This design was run with a modified .lib file in place of the original IHP SG13G2 PDK's. Gate delays, capacitances and power were changed (see the excerpt below), so these are not the results of the original IHP SG13G2. The PDK's .lef, .gds and wire RC files are unchanged.

`config.mk`:
```
export PLATFORM = ihp-sg13g2
export DESIGN_NAME = usr_deser8
export DESIGN_NICKNAME = d
export VERILOG_FILES = /design/src/rtl/usr_deser8.sv
export SDC_FILE = /design/constraint.sdc
export NUM_CORES = 1
export LEC_CHECK = 0
export BUFFER_PORTS_ARGS = -buffer_cell sg13g2_buf_1
export CORE_MARGIN = 24
export CORE_UTILIZATION = 55
export DETAILED_ROUTE_END_ITERATION = 16
export GPL_ROUTABILITY_DRIVEN = 0
export LIB_FILES = /design/modified/sg13g2_stdcell_typ_1p20V_25C.lib
export PLACE_DENSITY = 0.89
export SKIP_LAST_GASP = 1
export SLEW_MARGIN = 30
export SYNTH_ARGS = -nofsm -noshare
export SYNTH_HDL_FRONTEND = slang
export SYNTH_SLANG_ARGS = --single-unit
```
`constraint.sdc`:
```
create_clock -name clk -period 0.95 [get_ports clk]
set_input_delay 0.2375 -clock clk [delete_from_list [all_inputs] [get_ports clk]]
set_output_delay 0.2375 -clock clk [all_outputs]
set_load 0.1 [all_outputs]
```
`src/rtl/usr_deser8.sv`:
```
// Serial-in, parallel-out receiver for the USR serial link: rebuilds words in
// either bit order and presents them through a one-word valid/ready holding register.
module usr_deser8 #(
    parameter int WIDTH = 8
) (
    input  logic                       clk,
    input  logic                       rst_n,
    input  logic                       sdata,
    input  logic                       sen,
    input  logic                       lsb_first,
    input  logic                       flush,
    output logic [WIDTH-1:0]           out_data,
    output logic                       out_valid,
    input  logic                       out_ready,
    output logic                       overrun,
    input  logic                       ovr_clr,
    output logic [$clog2(WIDTH):0]     bit_cnt
);

    localparam int CW = $clog2(WIDTH) + 1;

    typedef enum logic {EMPTY, FULL} hold_state_t;

    hold_state_t        state_reg, state_next;
    logic [WIDTH-1:0]   sh_reg, sh_next;
    logic [CW-1:0]      cnt_reg, cnt_next;
    logic               ord_reg, ord_next;
    logic [WIDTH-1:0]   data_reg, data_next;
    logic               ovr_reg, ovr_next;

    logic               accept;
    logic               ord_eff;
    logic               complete;
    logic               pop;
    logic               load_word;
    logic               drop;
    logic [WIDTH-1:0]   msb_shift;
    logic [WIDTH-1:0]   lsb_shift;
    logic [WIDTH-1:0]   sh_shifted;

    // Both shift directions are built up front; the word's latched order picks one.
    genvar gi;
    generate
        for (gi = 0; gi < WIDTH; gi++) begin : g_shift
            if (gi == 0) begin : g_msb_in
                assign msb_shift[gi] = sdata;
            end else begin : g_msb_mv
                assign msb_shift[gi] = sh_reg[gi-1];
            end
            if (gi == WIDTH - 1) begin : g_lsb_in
                assign lsb_shift[gi] = sdata;
            end else begin : g_lsb_mv
                assign lsb_shift[gi] = sh_reg[gi+1];
            end
        end
    endgenerate

    assign accept     = sen && !flush;
    // The first bit of a word takes the live lsb_first; later bits use the latch.
    assign ord_eff    = (cnt_reg == '0) ? lsb_first : ord_reg;
    assign sh_shifted = ord_eff ? lsb_shift : msb_shift;
    assign complete   = accept && (cnt_reg == CW'(WIDTH - 1));
    assign pop        = (state_reg == FULL) && out_ready;

    // Assembly side
    always_comb begin
        sh_next  = sh_reg;
        cnt_next = cnt_reg;
        ord_next = ord_reg;
        if (flush) begin
            sh_next  = '0;
            cnt_next = '0;
        end else if (sen) begin
            sh_next  = sh_shifted;
            ord_next = ord_eff;
            cnt_next = complete ? '0 : cnt_reg + CW'(1);
        end
    end

    // Holding register FSM
    always_comb begin
        state_next = state_reg;
        load_word  = 1'b0;
        drop       = 1'b0;
        case (state_reg)
            EMPTY: begin
                if (complete) begin
                    state_next = FULL;
                    load_word  = 1'b1;
                end
            end
            FULL: begin
                if (complete && pop) begin
                    load_word = 1'b1;
                end else if (pop) begin
                    state_next = EMPTY;
                end else if (complete) begin
                    drop = 1'b1;
                end
            end
            default: state_next = EMPTY;
        endcase
    end

    always_comb begin
        data_next = load_word ? sh_shifted : data_reg;
        ovr_next  = ovr_reg;
        // A drop in the same cycle as a clear leaves the flag set.
        if (drop) begin
            ovr_next = 1'b1;
        end else if (ovr_clr) begin
            ovr_next = 1'b0;
        end
    end

    always_ff @(posedge clk or negedge rst_n) begin
        if (!rst_n) begin
            state_reg <= EMPTY;
            sh_reg    <= '0;
            cnt_reg   <= '0;
            ord_reg   <= 1'b0;
            data_reg  <= '0;
            ovr_reg   <= 1'b0;
        end else begin
            state_reg <= state_next;
            sh_reg    <= sh_next;
            cnt_reg   <= cnt_next;
            ord_reg   <= ord_next;
            data_reg  <= data_next;
            ovr_reg   <= ovr_next;
        end
    end

    assign out_data  = data_reg;
    assign out_valid = (state_reg == FULL);
    assign overrun   = ovr_reg;
    assign bit_cnt   = cnt_reg;

endmodule

```
`ihp-sg13g2_excerpts/config.mk`:
```
# From ihp-sg13g2/config.mk (excerpt)
# A value set with ?= is a default, which the design's own settings replace.
export DONT_USE_CELLS += \
sg13g2_lgcp_1 \
sg13g2_sighold \
sg13g2_slgcp_1 \
sg13g2_dfrbp_2
export MIN_ROUTING_LAYER    ?= Metal2
export MAX_ROUTING_LAYER    ?= Metal5
```
`ihp-sg13g2_excerpts/tech.lef`:
```
# From ihp-sg13g2/lef/sg13g2_tech.lef (excerpt)
LAYER Metal1
  TYPE ROUTING ;
  DIRECTION HORIZONTAL ;
  PITCH 0.42 ;
  WIDTH 0.16 ;
END Metal1
LAYER Metal2
  TYPE ROUTING ;
  DIRECTION VERTICAL ;
  PITCH 0.48 ;
  WIDTH 0.20 ;
END Metal2
LAYER Metal3
  TYPE ROUTING ;
  DIRECTION HORIZONTAL ;
  PITCH 0.42 ;
  WIDTH 0.20 ;
END Metal3
LAYER Metal4
  TYPE ROUTING ;
  DIRECTION VERTICAL ;
  PITCH 0.48 ;
  WIDTH 0.20 ;
END Metal4
LAYER Metal5
  TYPE ROUTING ;
  DIRECTION HORIZONTAL ;
  PITCH 0.42 ;
  WIDTH 0.20 ;
END Metal5
# From ihp-sg13g2/lef/sg13g2_stdcell.lef (excerpt)
SITE CoreSite
  CLASS CORE ;
  SIZE 0.48 BY 3.78 ;
END CoreSite
```
`ihp-sg13g2_excerpts/setRC.tcl`:
```
# From ihp-sg13g2/setRC.tcl (excerpt)
# Resistance in kohm and capacitance in pF, per um of wire. Final timing uses extracted values instead.
set_layer_rc -layer Metal2 -resistance 2.53519E-03 -capacitance 1.69121E-04
set_layer_rc -layer Metal3 -resistance 1.54329E-03 -capacitance 1.82832E-04
set_layer_rc -layer Metal4 -resistance 6.31424E-04 -capacitance 1.66454E-04
set_layer_rc -layer Metal5 -resistance 6.84051E-04 -capacitance 8.57431E-05
set_wire_rc -signal -resistance 2.07259E-03 -capacitance 1.73072E-04
set_wire_rc -clock -resistance 2.48603E-03 -capacitance 1.44812E-04
```
`ihp-sg13g2_excerpts/modified/cells.lib`:
```
/* Modified .lib (not the original IHP SG13G2 values) */
/* Excerpt of the modified library that the flow read. Cells: for some kinds of gate, the type with
   the most instances after synthesis (run 1). It also covers part of the worst setup path after
   synthesis (run 1). Delay tables are given for some arcs of that path, cut to the rows and columns
   near its slews and loads. Where several tables fit an arc's edges, the slowest sets its delay;
   tables that set no delay on this path are left out. Further tables are examples, with their first
   few index points only. Everything else is left out. */
/* /design/modified/sg13g2_stdcell_typ_1p20V_25C.lib (modified) */
library (sg13g2_stdcell_typ_1p20V_25C) {
  delay_model : table_lookup;
  capacitive_load_unit (1,pf);
  leakage_power_unit : "1pW";
  time_unit : "1ns";
  voltage_unit : "1V";
  nom_voltage : 1.2;
  power_lut_template (POWER_7x7ds1) {
    variable_1 : input_transition_time;
    variable_2 : total_output_net_capacitance;
  }
  lu_table_template (TIMING_DELAY_7x7ds1) {
    variable_1 : input_net_transition;
    variable_2 : total_output_net_capacitance;
  }
  power_lut_template (passive_POWER_7x1ds1) {
    variable_1 : input_transition_time;
  }
  cell (sg13g2_and2_1) {
    area : 9.072;
    cell_leakage_power : 118.345;
    pin (X) {
      direction : "output";
      function : "(A*B)";
      timing () {
        related_pin : "A";
        timing_sense : positive_unate;
        timing_type : combinational;
        cell_fall (TIMING_DELAY_7x7ds1) {
          index_1 ("0.0186, 0.0966");
          index_2 ("0.001, 0.0234, 0.039");
          values ( \
            "0.0383387, 0.0763626, 0.100111", \
            "0.0611575, 0.100129, 0.123974" \
          );
        }
      }
    }
    pin (A) {
      direction : "input";
      capacitance : 0.00264426;
    }
    pin (B) {
      direction : "input";
      capacitance : 0.00263756;
    }
  }
  cell (sg13g2_buf_8) {
    area : 23.5872;
    cell_leakage_power : 471.029;
    pin (X) {
      direction : "output";
      function : "A";
      timing () {
        related_pin : "A";
        timing_sense : positive_unate;
        timing_type : combinational;
        cell_fall (TIMING_DELAY_7x7ds1) {
          index_1 ("0.0186, 0.0966");
          index_2 ("0.001, 0.1872");
          values ( \
            "0.0737577, 0.150443", \
            "0.117232, 0.195333" \
          );
        }
      }
    }
    pin (A) {
      direction : "input";
      capacitance : 0.00642433;
    }
  }
  cell (sg13g2_dfrbpq_1) {
    area : 48.9888;
    cell_leakage_power : 306.31;
    pin (Q) {
      direction : "output";
      function : "IQ";
      timing () {
        related_pin : "CLK";
        timing_sense : non_unate;
        timing_type : rising_edge;
        cell_fall (TIMING_DELAY_7x7ds1) {
          index_1 ("0.0186, 0.0966");
          index_2 ("0.108, 0.18");
          values ( \
            "0.289411, 0.405481", \
            "0.316925, 0.433332" \
          );
        }
      }
    }
    pin (CLK) {
      direction : "input";
      capacitance : 0.00216035;
      internal_power () {
        rise_power (passive_POWER_7x1ds1) {
          index_1 ("0.0186, 0.0966, 0.174");
          values ( \
            "0.013919, 0.0134322, 0.0134655" \
          );
        }
      }
    }
    pin (D) {
      direction : "input";
      capacitance : 0.0011073;
    }
    pin (RESET_B) {
      direction : "input";
      capacitance : 0.00396759;
    }
    ff (IQ,IQN) {
      clear : "RESET_B'";
      clocked_on : "CLK";
      next_state : "D";
    }
  }
  cell (sg13g2_inv_1) {
    area : 5.4432;
    cell_leakage_power : 55.4428;
    pin (Y) {
      direction : "output";
      function : "!(A)";
      timing () {
        related_pin : "A";
        timing_sense : negative_unate;
        timing_type : combinational;
        cell_rise (TIMING_DELAY_7x7ds1) {
          index_1 ("0.0186, 0.0966, 0.174");
          index_2 ("0.001, 0.0234, 0.039");
          values ( \
            "0.0141896, 0.0585789, 0.0884145", \
            "0.027485, 0.0878915, 0.118916", \
            "0.0341269, 0.111111, 0.145754" \
          );
        }
      }
    }
    pin (A) {
      direction : "input";
      capacitance : 0.00209324;
    }
  }
  cell (sg13g2_mux2_1) {
    area : 18.144;
    cell_leakage_power : 150.267;
    pin (X) {
      direction : "output";
      function : "(!S*A0)+(S*A1)";
      timing () {
        related_pin : "S";
        timing_sense : negative_unate;
        timing_type : combinational;
        when : "(A0 * !A1)";
        cell_fall (TIMING_DELAY_7x7ds1) {
          index_1 ("0.0966, 0.174, 0.3294");
          index_2 ("0.001, 0.0234");
          values ( \
            "0.122114, 0.168978", \
            "0.137219, 0.183999", \
            "0.158885, 0.205732" \
          );
        }
      }
      internal_power () {
        related_pin : "S";
        rise_power (POWER_7x7ds1) {
          index_1 ("0.0186, 0.0966");
          index_2 ("0.001, 0.0234");
          values ( \
            "0.0168828, 0.0175907", \
            "0.0167129, 0.0173849" \
          );
        }
      }
    }
    pin (A0) {
      direction : "input";
      capacitance : 0.002002;
    }
    pin (A1) {
      direction : "input";
      capacitance : 0.00207692;
    }
    pin (S) {
      direction : "input";
      capacitance : 0.00363622;
    }
  }
  cell (sg13g2_nand2b_1) {
    area : 9.072;
    cell_leakage_power : 74.5984;
    pin (Y) {
      direction : "output";
      function : "!(!A_N*B)";
      timing () {
        related_pin : "A_N";
        timing_sense : positive_unate;
        timing_type : combinational;
        cell_rise (TIMING_DELAY_7x7ds1) {
          index_1 ("0.0186, 0.0966");
          index_2 ("0.001, 0.0234, 0.039");
          values ( \
            "0.0458391, 0.103455, 0.141754", \
            "0.0751882, 0.133307, 0.17177" \
          );
        }
      }
    }
    pin (A_N) {
      direction : "input";
      capacitance : 0.00233187;
    }
    pin (B) {
      direction : "input";
      capacitance : 0.00314638;
    }
  }
  cell (sg13g2_nor2_1) {
    area : 7.2576;
    cell_leakage_power : 64.6803;
    pin (Y) {
      direction : "output";
      function : "!(A+B)";
      internal_power () {
        related_pin : "B";
        rise_power (POWER_7x7ds1) {
          index_1 ("0.0186, 0.0966");
          index_2 ("0.001, 0.0234, 0.039");
          values ( \
            "0.00300584, 0.00356805, 0.00357143", \
            "0.00289359, 0.00322721, 0.00327501" \
          );
        }
      }
    }
    pin (A) {
      direction : "input";
      capacitance : 0.00203726;
    }
    pin (B) {
      direction : "input";
      capacitance : 0.00195577;
    }
  }
  cell (sg13g2_nor4_2) {
    area : 21.7728;
    pin (Y) {
      direction : "output";
      function : "!(A+B+C+D)";
      timing () {
        related_pin : "B";
        timing_sense : negative_unate;
        timing_type : combinational;
        cell_rise (TIMING_DELAY_7x7ds1) {
          index_1 ("0.0186, 0.0966, 0.174, 0.3294, 0.6408");
          index_2 ("0.001, 0.0468");
          values ( \
            "0.0978898, 0.350712", \
            "0.12123, 0.375275", \
            "0.136421, 0.394811", \
            "0.157352, 0.431854", \
            "0.182607, 0.497763" \
          );
        }
      }
    }
    pin (A) {
      direction : "input";
      capacitance : 0.00385845;
    }
    pin (B) {
      direction : "input";
      capacitance : 0.0038305;
    }
    pin (C) {
      direction : "input";
      capacitance : 0.00380028;
    }
    pin (D) {
      direction : "input";
      capacitance : 0.00370776;
    }
  }
  cell (sg13g2_o21ai_1) {
    area : 9.072;
    cell_leakage_power : 73.4512;
    pin (Y) {
      direction : "output";
      function : "!((A1+A2)*B1)";
      timing () {
        related_pin : "A1";
        timing_sense : negative_unate;
        timing_type : combinational;
        cell_rise (TIMING_DELAY_7x7ds1) {
          index_1 ("0.0186, 0.0966");
          index_2 ("0.001, 0.0234, 0.039");
          values ( \
            "0.0655047, 0.219154, 0.324364", \
            "0.0934413, 0.250911, 0.356399" \
          );
        }
      }
    }
    pin (A1) {
      direction : "input";
      capacitance : 0.00246123;
    }
    pin (A2) {
      direction : "input";
      capacitance : 0.00243864;
    }
    pin (B1) {
      direction : "input";
      capacitance : 0.00234303;
    }
  }
  cell (sg13g2_xor2_1) {
    area : 14.5152;
    cell_leakage_power : 160.791;
    pin (X) {
      direction : "output";
      function : "(A^B)";
      timing () {
        related_pin : "A";
        timing_sense : non_unate;
        timing_type : combinational;
        cell_rise (TIMING_DELAY_7x7ds1) {
          index_1 ("0.0186, 0.0966, 0.174");
          index_2 ("0.001, 0.0234, 0.039");
          values ( \
            "0.0622498, 0.202107, 0.297895", \
            "0.09258, 0.237193, 0.333293", \
            "0.111141, 0.266728, 0.363632" \
          );
        }
      }
    }
    pin (A) {
      direction : "input";
      capacitance : 0.00557291;
    }
    pin (B) {
      direction : "input";
      capacitance : 0.00498154;
    }
  }
}
```
# results with the modified .lib
After elaboration in Yosys (flattened, before gate mapping)
Cells that the tools add are included.

Reductions and logical operators: 9. Eq/ne operators: 1. Muxes and demuxes: 18. Bitwise logic cells: 2. Add/sub/neg operators: 1.

Operator list (number): two-way mux 8 bit (3); two-way mux 4 bit (3); two-way mux 1 bit (10); adder 4 x 1 -> 4 bit, second input constant (1); == test 4 x 3 -> 1 bit, second input constant (1); logical AND 1 bit (4); logical NOT 4 bit (1); one-hot mux 1 bit (2 select lines) (2); nonzero test 2 bit (2); inverter 1 bit (2); AND reduction 2 bit (1); logical NOT 1 bit (1).

Bits in registers: 23. Input port bits: 8. Word-level logic and storage cells: 37.

Depth between registers and ports, before layout
Gate-level depths: netlist (run 1).

Depth in word-level cells: 8. Gate-level depth with buffers: 6. Depth with buffers taken out: 4.

Worst setup path after synthesis (run 1)
No wires, ideal clock.

Path type: register to register. Start point: register cnt_reg[2], in the netlist bit_cnt[2]. End point: register sh_reg[1]. Arrival time: 0.921 ns. Required time: 0.854 ns. Slack: -0.067 ns. Cell stages (with the launch flop): 7. Period minus slack after synthesis: 1.017 ns. Cells stage by stage: dfrbpq_1 nor4_2 mux2_1 buf_8 buf_16 and2_1 nor4_2.

Word-level cells in the longest chain between the ends: 5.

Ends and longest elaborated chain: start, declared (RTL line 26) `logic [CW-1:0] cnt_reg, cnt_next;`; start signal, assigned (RTL line 127) `cnt_reg <= cnt_next;`; logical NOT 4 bit (RTL line 60) `assign ord_eff = (cnt_reg == '0) ? lsb_first : ord_reg;`; two-way mux 1 bit (RTL line 60); two-way mux 8 bit (RTL line 61) `assign sh_shifted = ord_eff ? lsb_shift : msb_shift;`; two-way mux 8 bit (RTL line 73) `end else if (sen) begin`; two-way mux 8 bit (RTL line 70) `if (flush) begin`; end signal, assigned (RTL line 126) `sh_reg <= sh_next;`; end, declared (RTL line 25) `logic [WIDTH-1:0] sh_reg, sh_next;`.

No other way between the ends. The select of a mux whose other input is x is not followed. A chain may end at the register's enable or synchronous reset.

Worst setup path in the final report (run 1)
Start point: register cnt_reg[1], in the netlist bit_cnt[1]. End point: output bit_cnt[1].

RTL lines: end, declared (RTL line 17) `output logic [$clog2(WIDTH):0] bit_cnt`.

No word-level cell between the ends.

Cells and area after synthesis (run 1), for the excerpt's cell types
Instances and area: mux2_1 (number 24, area 435.5 um^2); dfrbpq_1 (number 23, area 1126.7 um^2); nor2_1 (number 18, area 130.6 um^2); buf_8 (number 3, area 70.8 um^2); nor4_2 (number 3, area 65.3 um^2); xor2_1 (number 2, area 29.0 um^2); and2_1 (number 2, area 18.1 um^2); nand2b_1 (number 2, area 18.1 um^2); inv_1 (number 2, area 10.9 um^2); o21ai_1 (number 1, area 9.1 um^2); other types (11) (number 21, area 281.2 um^2); total (number 101, area 2195.4 um^2).

Worst setup path after synthesis (run 1), arc by arc
No wires, ideal clock.

Path type: register to register. Clock arrival at the launching flip-flop: 0.0000 ns.

Arcs: dfrbpq_1 (pins CLK->Q, edges rise->fall, slew at the input 0.0000 ns, fanout 4, output load 0.1118 pF, arc delay 0.2890 ns, output arrival 0.2890 ns); nor4_2 (pins B->Y, edges fall->rise, slew at the input 0.2502 ns, fanout 1, output load 0.0037 pF, arc delay 0.1622 ns, output arrival 0.4512 ns); mux2_1 (pins S->X, edges rise->fall, slew at the input 0.1137 ns, fanout 1, output load 0.0063 pF, arc delay 0.1366 ns, output arrival 0.5878 ns); buf_8 (pins A->X, edges fall->fall, slew at the input 0.0315 ns, fanout 10, output load 0.0450 pF, arc delay 0.0991 ns, output arrival 0.6869 ns); buf_16 (pins A->X, edges fall->fall, slew at the input 0.0382 ns, fanout 10, output load 0.0309 pF, arc delay 0.0910 ns, output arrival 0.7779 ns); and2_1 (pins A->X, edges fall->fall, slew at the input 0.0262 ns, fanout 1, output load 0.0038 pF, arc delay 0.0454 ns, output arrival 0.8233 ns); nor4_2 (pins B->Y, edges fall->rise, slew at the input 0.0162 ns, fanout 1, output load 0.0011 pF, arc delay 0.0977 ns, output arrival 0.9210 ns).

Arrival time: 0.9210 ns. Required time: 0.8543 ns. Slack: -0.0667 ns.

# results with the modified .lib
==> flow_summary_export.csv, run 1 <==
group,metric,value,unit
worst_hold_path,hold_depth,3,
clock_network,numCtsBuffers,5,
synthesis,ys_seq_area_share,51.3,%
layout,seq_area,1130,µm²
synthesis,ys_seq_elements,23,
worst_setup_path,crit_type,"register to output pin",
synthesis,yosysUniqueCellTypes,21,
sta,fin_skew,0.00485,ns
clock_network,cts-root-buf,"buf_2",
clock_network,insertion_delay,0.22,ns
place,hpwl,2920,µm
global_routing,antenna_found_initial,0,
die,dieArea,12400,µm²
drt,first_pass_iters,4,
clock_network,ctsHoldBuffers,0,
worst_setup_path,path_buf_inv,1,
sta,drv_slew,0,
clock_network,htreeDepth,2,
drt,ant_nets,0,
worst_setup_path,critPathMaxFanout,5,
global_routing,grt_pass1_wl,5690,µm
drt,first_iter_violations,41,
die,dieWidth,111,µm
place,placed_area,2330,µm²
die,io_pins,22,
outcome,status,"completed",
pwr,p_leak,52.2,nW
layout,final_area,2400,µm²
worst_setup_path,r2r_end,"sh_reg[5]",
sta,period_minus_slack,0.882,ns
die,die_h,111,µm
worst_hold_path,worstHoldStart,"ovr_clr",
sta,max_slew_margin,89.8,%
synthesis,synthCells,101,
worst_setup_path,reg2reg_depth,5,
sta,setup_viol_count_final,0,
flow_run,cap_violations,0,
sta,drv_fanout,0,
worst_setup_path,cpMaxStageDelayCell,"buf_2",
sta,rsz0062_at_grt,"no",
clock_network,clk_path_buf_depth,2,
worst_setup_path,crit_family,"buffers and inverters",
clock_network,postCtsSetupRepairBufs,0,
die,start_util,57.7,%
worst_setup_path,path_cells,"buf_2",
layout,diodes,0,
sta,timing_hold_violations_final,0,
die,core_area,3800,µm²
worst_setup_path,rr_startpoint,"bit_cnt[0]",
die,tap_cells,0,
worst_setup_path,arrival,0.64,ns
drt,drc,0,
layout,final_nets,142,
drt,postRouteWirelength,3530,µm
global_routing,grt_max_degree,9,
worst_setup_path,cp_data_required_time,0.71,ns
place,io_buffers,21,
global_routing,overflow,0,
drt,via_per_inst,5.84,
synthesis,synth.avg_cell_area,21.7,µm²
worst_setup_path,slowest_delay,0.26,ns
clock_network,path_clk_slew,0.07,ns
pwr,p_per_area,1070,nW/µm²
synthesis,synth_nets,109,
die,rows,16,
sta,clock.fmax,1.13,GHz
layout,final_layout_size_suffix_gt1_share,25.9,%
global_routing,grt_pass1_vias,847,
clock_network,cts_tree,"built",
pwr,vdd_drop_max,5510,µV
clock_network,cts_resized,0,
synthesis,synth_area,2200,µm²
worst_setup_path,cp-end-kind,"output pin",
clock_network,cts.sinks,23,
worst_hold_path,hold_path_class,"input port to register",
worst_setup_path,critPathLaunchType,"register",
sta,fin_setup_tns,0,ns
global_routing,grtUsageTotal,4.32,%
layout,multiInputGateArea,927,µm²
worst_setup_path,r2r_setup_slack,0.08,ns
worst_setup_path,cp.depth,1,
sta,finalCritPeriodShare,92.9,%
drt,vias,789,
synthesis,yosysWarningCount,1,
sta,worst_pin_slew,0.257,ns
layout,syn_to_final_growth,9.50,%
drt,wire_per_inst,26.2,µm
worst_hold_path,hold_end,"overrun",
layout,fillers,179,
-- synth_stat cells --
| master | number | area [µm²] |
|---|---|---|
| nor3_1 | 2 | 18.1 |
| xor2_1 | 2 | 29.0 |
| buf_16 | 1 | 45.4 |
| nor2b_1 | 3 | 27.2 |
| nand3b_1 | 1 | 12.7 |
| and2_1 | 2 | 18.1 |
| and4_1 | 1 | 14.5 |
| o21ai_1 | 1 | 9.07 |
| nand2b_1 | 2 | 18.1 |
| nor4_2 | 3 | 65.3 |
| xnor2_1 | 1 | 14.5 |
| dfrbpq_1 | 23 | 1130 |
| inv_1 | 2 | 10.9 |
| mux2_1 | 24 | 435 |
| nand3_1 | 1 | 9.07 |
| nor2_1 | 18 | 131 |
| nor3_2 | 6 | 98.0 |
| buf_8 | 3 | 70.8 |
| buf_1 | 2 | 14.5 |
| nand2_1 | 2 | 14.5 |
| nor2b_2 | 1 | 12.7 |
-- power breakdown --
| part | switching [W] | internal [W] |
|---|---|---|
| Clock | 0.000166 | 0.000239 |
| Sequential | 0.0000320 | 0.00173 |
| Combinational | 0.000136 | 0.000281 |
-- layout make-up --
type / count / share of cell area [%]
clock buffer: 7 / 2.49
multi-input combinational: 70 / 38.6
clock inverter: 1 / 0.226
inverter: 2 / 0.453
timing repair buffer: 32 / 11.1
sequential: 23 / 47.2
-- worst max-delay path by stage --
stage                           from  slack [ns]         end
final                     bit_cnt[1]        0.07  bit_cnt[1]
after global routing      bit_cnt[1]        0.02  bit_cnt[1]
after CTS                 bit_cnt[0]        0.04  bit_cnt[0]
after detailed placement         sen       -0.03   sh_reg[7]
after global placement           sen        0.03   sh_reg[0]
after floorplan           bit_cnt[2]        0.03   sh_reg[1]
-- placed cells by master (no fill, tap or decap), types with 2 or more instances in the layout --
| cell | n |
|---|---|
| dfrbpq_1 | 19 |
| and2_1 | 2 |
| inv_1 | 3 |
| buf_2 | 20 |
| nor2b_1 | 3 |
| nand2b_1 | 2 |
| nor3_1 | 2 |
| nor3_2 | 6 |
| nand2_1 | 2 |
| nor2_1 | 18 |
| nor4_2 | 3 |
| mux2_1 | 24 |
| buf_1 | 18 |
| xor2_1 | 2 |
| dfrbpq_2 | 4 |
-- stage by stage --
| stage | hold slack [ns] | power, W | util (%) | setup slack (ns) | instances |
|---|---|---|---|---|---|
| 6_report | 0.196 | 0.00258 | 63.2 | 0.0676 | 135 |
| 5_1_grt | 0.191 | 0.00266 | 63.2 | 0.0177 | 135 |
| 4_1_cts | 0.185 | 0.00258 | 63.1 | 0.0431 | 135 |
| 3_5_place_dp | 0.218 | 0.00220 | 61.4 | -0.0328 | 127 |
| 3_3_place_gp | 0.207 | 0.00219 | 61.4 | 0.0273 | 127 |
| 2_1_floorplan | 0.208 | 0.00220 | - | 0.0310 | 101 |
-- cell families (layout without fill, tap and decap cells) --
| kind of cell | after synthesis | after routing | synth area share, % |
|---|---|---|---|
| and+or+nand+nor | 42 | 42 | 20.0 |
| muxes | 24 | 24 | 19.8 |
| DFF | 23 | 23 | 51.3 |
| buffers and inverters | 8 | 42 | 6.45 |
| xor gates and xnor gates | 3 | 3 | 1.98 |
| AOI/OAI and AO/OA | 1 | 1 | 0.413 |
-- worst register-to-register path: stages (launching register included) --
cell,delay [ns]
dfrbpq_2,0.17
nor4_2,0.11
mux2_1,0.16
buf_2,0.14
mux2_1,0.11
nor3_2,0.08
-- per-layer routing --
metal	GRT usage [%]	up-vias	routed length [µm]
Metal5	0	-	0
Metal4	0	0	44
Metal3	6.20	7	1420
Metal2	11.8	351	2070
Metal1	-	431	-
No activity file was read; power rests on OpenSTA's default activity.
==> run 2: changes to the inputs <==
Settings changed: ABC_AREA set to 1, CORE_AREA set to 24 24 87 90, CORE_MARGIN 24 to not set, CORE_UTILIZATION 55 to not set, DIE_AREA set to 0 0 111 114, PLACE_DENSITY 0.89 to 0.87, REMOVE_ABC_BUFFERS set to 1.
# results with the modified .lib
==> flow_summary_export.csv, run 2 <==
group,metric,value,unit
place,hpwl,2950,µm
clock_network,cts_tree,"built",
layout,final_layout_size_suffix_gt1_share,18.2,%
synthesis,postSynth.topFlopCell,"dfrbpq_1",
sta,drv_fanout,0,
sta,max_slew_margin,89.8,%
global_routing,overflow,0,
sta,holdWs,0.145,ns
sta,rsz0062_at_grt,"no",
drt,ant_nets,0,
global_routing,grt_pass1_vias,958,
synthesis,synth_top_area_share,54.5,%
synthesis,synth_top_area_cell,"dfrbpq_1",
die,rows,16,
sta,finalCritPeriodShare,93.2,%
worst_setup_path,cp_data_required_time,0.71,ns
clock_network,path_clk_slew,0.08,ns
synthesis,synthCells,134,
worst_setup_path,slowest_delay,0.25,ns
outcome,status,"completed",
drt,route.metal4.wl,131,µm
global_routing,grt_pass1_wl,5920,µm
synthesis,ys_seq_area_share,54.5,%
clock_network,numCtsBuffers,5,
drt,drc,0,
worst_hold_path,hold_path_class,"input port to register",
drt,wl_metal3,1510,µm
synthesis,synth_common_cells,"42 x nand2_1, 26 x nand3_1, 23 x dfrbpq_1",
die,dieWidth,111,µm
global_routing,grt_max_degree,9,
layout,fillers,222,
clock_network,clk_path_buf_depth,2,
drt,vias,955,
die,core_area,3800,µm²
global_routing,grtUsageTotal,4.41,%
layout,final_nets,179,
worst_setup_path,path_buf_inv,1,
synthesis,yosysUniqueCellTypes,19,
die,die_h,114,µm
worst_setup_path,critPathMaxFanout,4,
synthesis,synth_area,2070,µm²
sta,setup_viol_count_final,0,
synthesis,yosysWarningCount,1,
worst_setup_path,cp-end-kind,"output pin",
global_routing,antenna_found_initial,0,
drt,wire_per_inst,21.8,µm
drt,first_pass_iters,4,
clock_network,htreeDepth,2,
place,placed_cells,164,
clock_network,cts.sinks,23,
worst_setup_path,cpMaxStageDelayCell,"buf_2",
worst_setup_path,crit_family,"buffers and inverters",
die,dieArea,12700,µm²
clock_network,insertion_delay,0.24,ns
layout,diodes,0,
drt,postRouteWirelength,3710,µm
layout,final_cell_mix,"42 x nand2_1, 26 x nand3_1, 23 x dfrbpq_1",
worst_setup_path,crit_type,"register to output pin",
synthesis,synth.area.top_cells,"dfrbpq_1 54%, nand2_1 15%, nand3_1 11%",
clock_network,cts-root-buf,"buf_2",
sta,fin_setup_tns,0,ns
worst_setup_path,arrival,0.65,ns
die,io_pins,22,
layout,stdcell_count,170,
pwr,p_leak,50.0,nW
sta,drv_slew,0,
sta,timing_hold_violations_final,0,
drt,wirelength_metal2,2070,µm
pwr,vdd_drop_max,13600,µV
synthesis,ys_seq_elements,23,
pwr,p_per_area,1310,nW/µm²
die,tap_cells,0,
clock_network,ctsHoldBuffers,0,
flow_run,cap_violations,0,
worst_setup_path,critPathLaunchType,"register",
die,start_util,54.4,%
pwr,p_total,0.00305,W
sta,worst_pin_slew,0.257,ns
sta,period_minus_slack,0.886,ns
layout,syn_to_final_growth,12.3,%
drt,first_iter_violations,98,
synthesis,synth_most_common_cell,"nand2_1",
sta,clock.fmax,1.13,GHz
drt,via_per_inst,5.62,
place,io_buffers,21,
synthesis,synth.avg_cell_area,15.4,µm²
worst_setup_path,path_cells,"buf_2",
sta,fin_skew,0.0119,ns
layout,mostFrequentLayoutCell,"nand2_1",
==> run 2: cell types whose count changed in the layout (fill, tap and decap cells not counted), moves of 4 or more <==
cell	change
inv_1	+12
nand3_1	+25
nand2_1	+40
mux2_1	-24
dfrbpq_1	+4
nor2_1	-14
dfrbpq_2	-4
nor3_2	-6
==> run 2: layer usage <==
metal | GRT usage, % | vias up | share of wire (%)
Metal5 | 0 | - | 0
Metal4 | 0 | 0 | 3.5
Metal3 | 6.62 | 25 | 41
Metal2 | 11.7 | 417 | 56
Metal1 | - | 513 | -
==> run 2: worst paths after layout <==
path,startpoint,cells past startpoint,to,slack (ns)
setup / recovery,bit_cnt[2],1,bit_cnt[2],0.06
min in group asynchronous,rst_n,1,out_valid,0.24
setup reg to reg,bit_cnt[2],6,out_data[3],0.09
hold reg to reg,out_data[6],2,out_data[6],0.22
hold / removal,ovr_clr,2,overrun,0.15
max in group asynchronous,rst_n,2,bit_cnt[0],0.45
==> run 2: worst reg2reg max path: stages (launching register included) <==
cell	delay (ns)
dfrbpq_1	0.15
nor2_1	0.08
nand3_1	0.11
buf_1	0.21
nand3_1	0.09
nand3_1	0.09
nand2_1	0.04
==> run 2: final cells by class <==
type | count | area, µm² | share of cell area, %
Multi-Input combinational cell | 91 | 766 | 33.0
Sequential cell | 23 | 1130 | 48.5
Clock inverter | 1 | 5.44 | 0.234
Inverter | 15 | 83.5 | 3.59
Timing Repair Buffer | 35 | 296 | 12.7
Clock buffer | 5 | 45.4 | 1.95
==> run 2: through the flow <==
| step | util (%) | worst slack [ns] | instance area [µm²] |
|---|---|---|---|
| 4_1_cts | 60.8 | 0.0256 | 2310 |
| 5_1_grt | 61.1 | 0.00193 | 2320 |
| 3_3_place_gp | 59.4 | 0.0629 | 2260 |
| 6_report | 61.1 | 0.0644 | 2320 |
| 2_1_floorplan | - | -0.0239 | 1980 |
| 3_5_place_dp | 59.4 | 0.0388 | 2260 |
==> run 2: what timing repair did <==
item,4_1_cts,5_1_grt
setup buffers,0,0
gates resized for setup,0,2
setup endpoints to repair,0,2
==> run 2: cell families (layout without fill, tap and decap cells) <==
family | count (synthesis) | count (layout) | share of synthesized area, %
AND/OR/NAND/NOR | 86 | 86 | 34.8
flip-flops | 23 | 23 | 54.5
buffers and inverters | 20 | 56 | 8.51
AO/OA/AOI/OAI | 5 | 5 | 2.19
==> run 2: power breakdown <==
part / internal [W] / total (W) / switching, W
Sequential: 0.00187 / 0.00193 / 0.0000554
Combinational: 0.000293 / 0.000758 / 0.000465
Clock: 0.000196 / 0.000367 / 0.000171
Total: 0.00236 / 0.00305 / 0.000691
==> run 3: changes to the inputs <==
Clock period 0.95 ns to 1 ns, I/O delays scaled along.
# results with the modified .lib
==> flow_summary_export.csv, run 3 (synthesis gave the netlist of run 2 again) <==
group,metric,value,unit
layout,final_nets,177,
global_routing,grt_pass1_wl,5840,µm
drt,via_per_inst,5.45,
sta,clock.fmax,1.09,GHz
worst_setup_path,crit_path_start,"bit_cnt[0]",
drt,vias,915,
clock_network,cts.sinks,23,
worst_setup_path,rr_startpoint,"bit_cnt[0]",
drt,ant_nets,0,
drt,route.metal4.wl,87,µm
clock_network,cts-root-buf,"buf_2",
sta,worst_pin_slew,0.258,ns
worst_setup_path,critPathLaunchType,"register",
sta,drv_slew,0,
pwr,power.net_switching,0.000641,W
worst_setup_path,critPathMaxFanout,5,
pwr,p_per_area,1250,nW/µm²
pwr,internal-power,0.00222,W
die,start_util,54.4,%
drt,wirelength_metal2,1860,µm
worst_setup_path,cp_data_required_time,0.75,ns
clock_network,cts_tree,"built",
worst_setup_path,reg2reg_depth,7,
pwr,seq_power_share,63.9,%
flow_run,cap_violations,0,
drt,drc,0,
worst_setup_path,path_buf_inv,1,
pwr,p_leak,51.6,nW
clock_network,path_clk_slew,0.07,ns
worst_setup_path,crit_family,"buffers and inverters",
worst_setup_path,crit_path_end,"bit_cnt[0]",
worst_setup_path,path_cells,"buf_2",
worst_setup_path,r2r_setup_slack,0.15,ns
worst_setup_path,cp-end-kind,"output pin",
global_routing,grt_max_degree,9,
sta,rsz0062_at_grt,"no",
global_routing,overflow,0,
die,dieArea,12700,µm²
sta,setup_viol_count_final,0,
drt,dr.max_layer_used,"Metal4",
sta,max_slew_margin,89.7,%
clock_network,htreeDepth,2,
die,tap_cells,0,
die,rows,16,
global_routing,grt_pass1_vias,984,
sta,period_minus_slack,0.914,ns
layout,syn_to_final_growth,10.9,%
drt,postRouteWirelength,3410,µm
sta,fin_skew,0.0138,ns
global_routing,grtUsageTotal,4.26,%
clock_network,numCtsBuffers,5,
worst_hold_path,hold_path_class,"input port to register",
drt,wire_per_inst,20.3,µm
pwr,vdd_drop_max,7370,µV
pwr,power_frac_comb,24.0,%
sta,fin_setup_tns,0,ns
drt,first_iter_violations,71,
global_routing,antenna_found_initial,0,
layout,diodes,0,
worst_setup_path,crit_type,"register to output pin",
place,hpwl,2770,µm
sta,finalCritPeriodShare,91.4,%
outcome,status,"completed",
place,io_buffers,21,
sta,timing_hold_violations_final,0,
layout,mostFrequentLayoutCell,"nand2_1",
sta,drv_fanout,0,
worst_setup_path,cpMaxStageDelayCell,"buf_2",
worst_setup_path,cp.depth,1,
worst_setup_path,slowest_delay,0.27,ns
pwr,sw_frac_of_total,22.4,%
layout,final_cell_mix,"42 x nand2_1, 26 x nand3_1, 23 x dfrbpq_1",
die,die_h,114,µm
clock_network,insertion_delay,0.23,ns
worst_setup_path,arrival,0.66,ns
die,io_pins,22,
clock_network,clk_path_buf_depth,2,
layout,final_layout_size_suffix_gt1_share,17.3,%
die,dieWidth,111,µm
drt,first_pass_iters,4,
pwr,pwr-share-clk,12.1,%
pwr,p_total,0.00286,W
die,core_area,3800,µm²
worst_setup_path,r2r_end,"out_data[6]",
drt,wl_metal3,1460,µm
-- run 3: cell types whose count changed in the layout (fill, tap and decap cells not counted) --
cell | before | now
buf_4 | 2 | 0
-- run 3: through the flow --
stage | worst slack, ns | instances | hold slack (ns) | util, % | area [µm²]
after floorplan | 0.0261 | 129 | 0.202 | - | 1980
after detailed placement | 0.00258 | 162 | 0.207 | 58.6 | 2230
after global placement | 0.0486 | 162 | 0.201 | 58.6 | 2230
final | 0.0862 | 168 | 0.156 | 60.3 | 2290
after CTS | 0.0697 | 168 | 0.147 | 60.3 | 2290
after global routing | 0.0105 | 168 | 0.112 | 60.3 | 2290
-- run 3: per-layer routing --
layer / up-vias / global-route usage [%]
Metal1: 507 / -
Metal2: 387 / 11.5
Metal3: 21 / 6.31
Metal4: 0 / 0
Metal5: - / 0
-- run 3: layout make-up --
cell class              count  area (µm²)
inverters                  15        83.5
clock inverters             1        5.44
clock buffers               5        45.4
flip-flops and latches     23        1130
multi-input cells          91         766
repair buffers             33         267
fillers                   213        1510
-- run 3: how the worst min path moves through the flow --
| stage | from | to | slack [ns] | cells after the start |
|---|---|---|---|---|
| final | ovr_clr | overrun | 0.16 | 2 |
| after CTS | ovr_clr | overrun | 0.15 | 2 |
| after detailed placement | bit_cnt[3] | bit_cnt[3] | 0.21 | 2 |
| after global routing | ovr_clr | overrun | 0.11 | 2 |
| after global placement | overrun | overrun | 0.20 | 2 |
| after floorplan | sh_reg[1] | sh_reg[1] | 0.20 | 2 |
-- run 3: what timing repair did --
action	CTS	global route
hold buffers	0	0
endpoints found under the setup margin	8	0
setup buffers	0	0
resized for setup	8	0
-- run 3: power by group through the flow --
stage               combinational, W  clock [W]  sequential (W)
floorplan                   0.000348          0         0.00200
global placement            0.000660          0         0.00185
detailed placement          0.000679          0         0.00186
CTS                         0.000686   0.000352         0.00183
global route                0.000755   0.000404         0.00183
finish                      0.000686   0.000345         0.00183
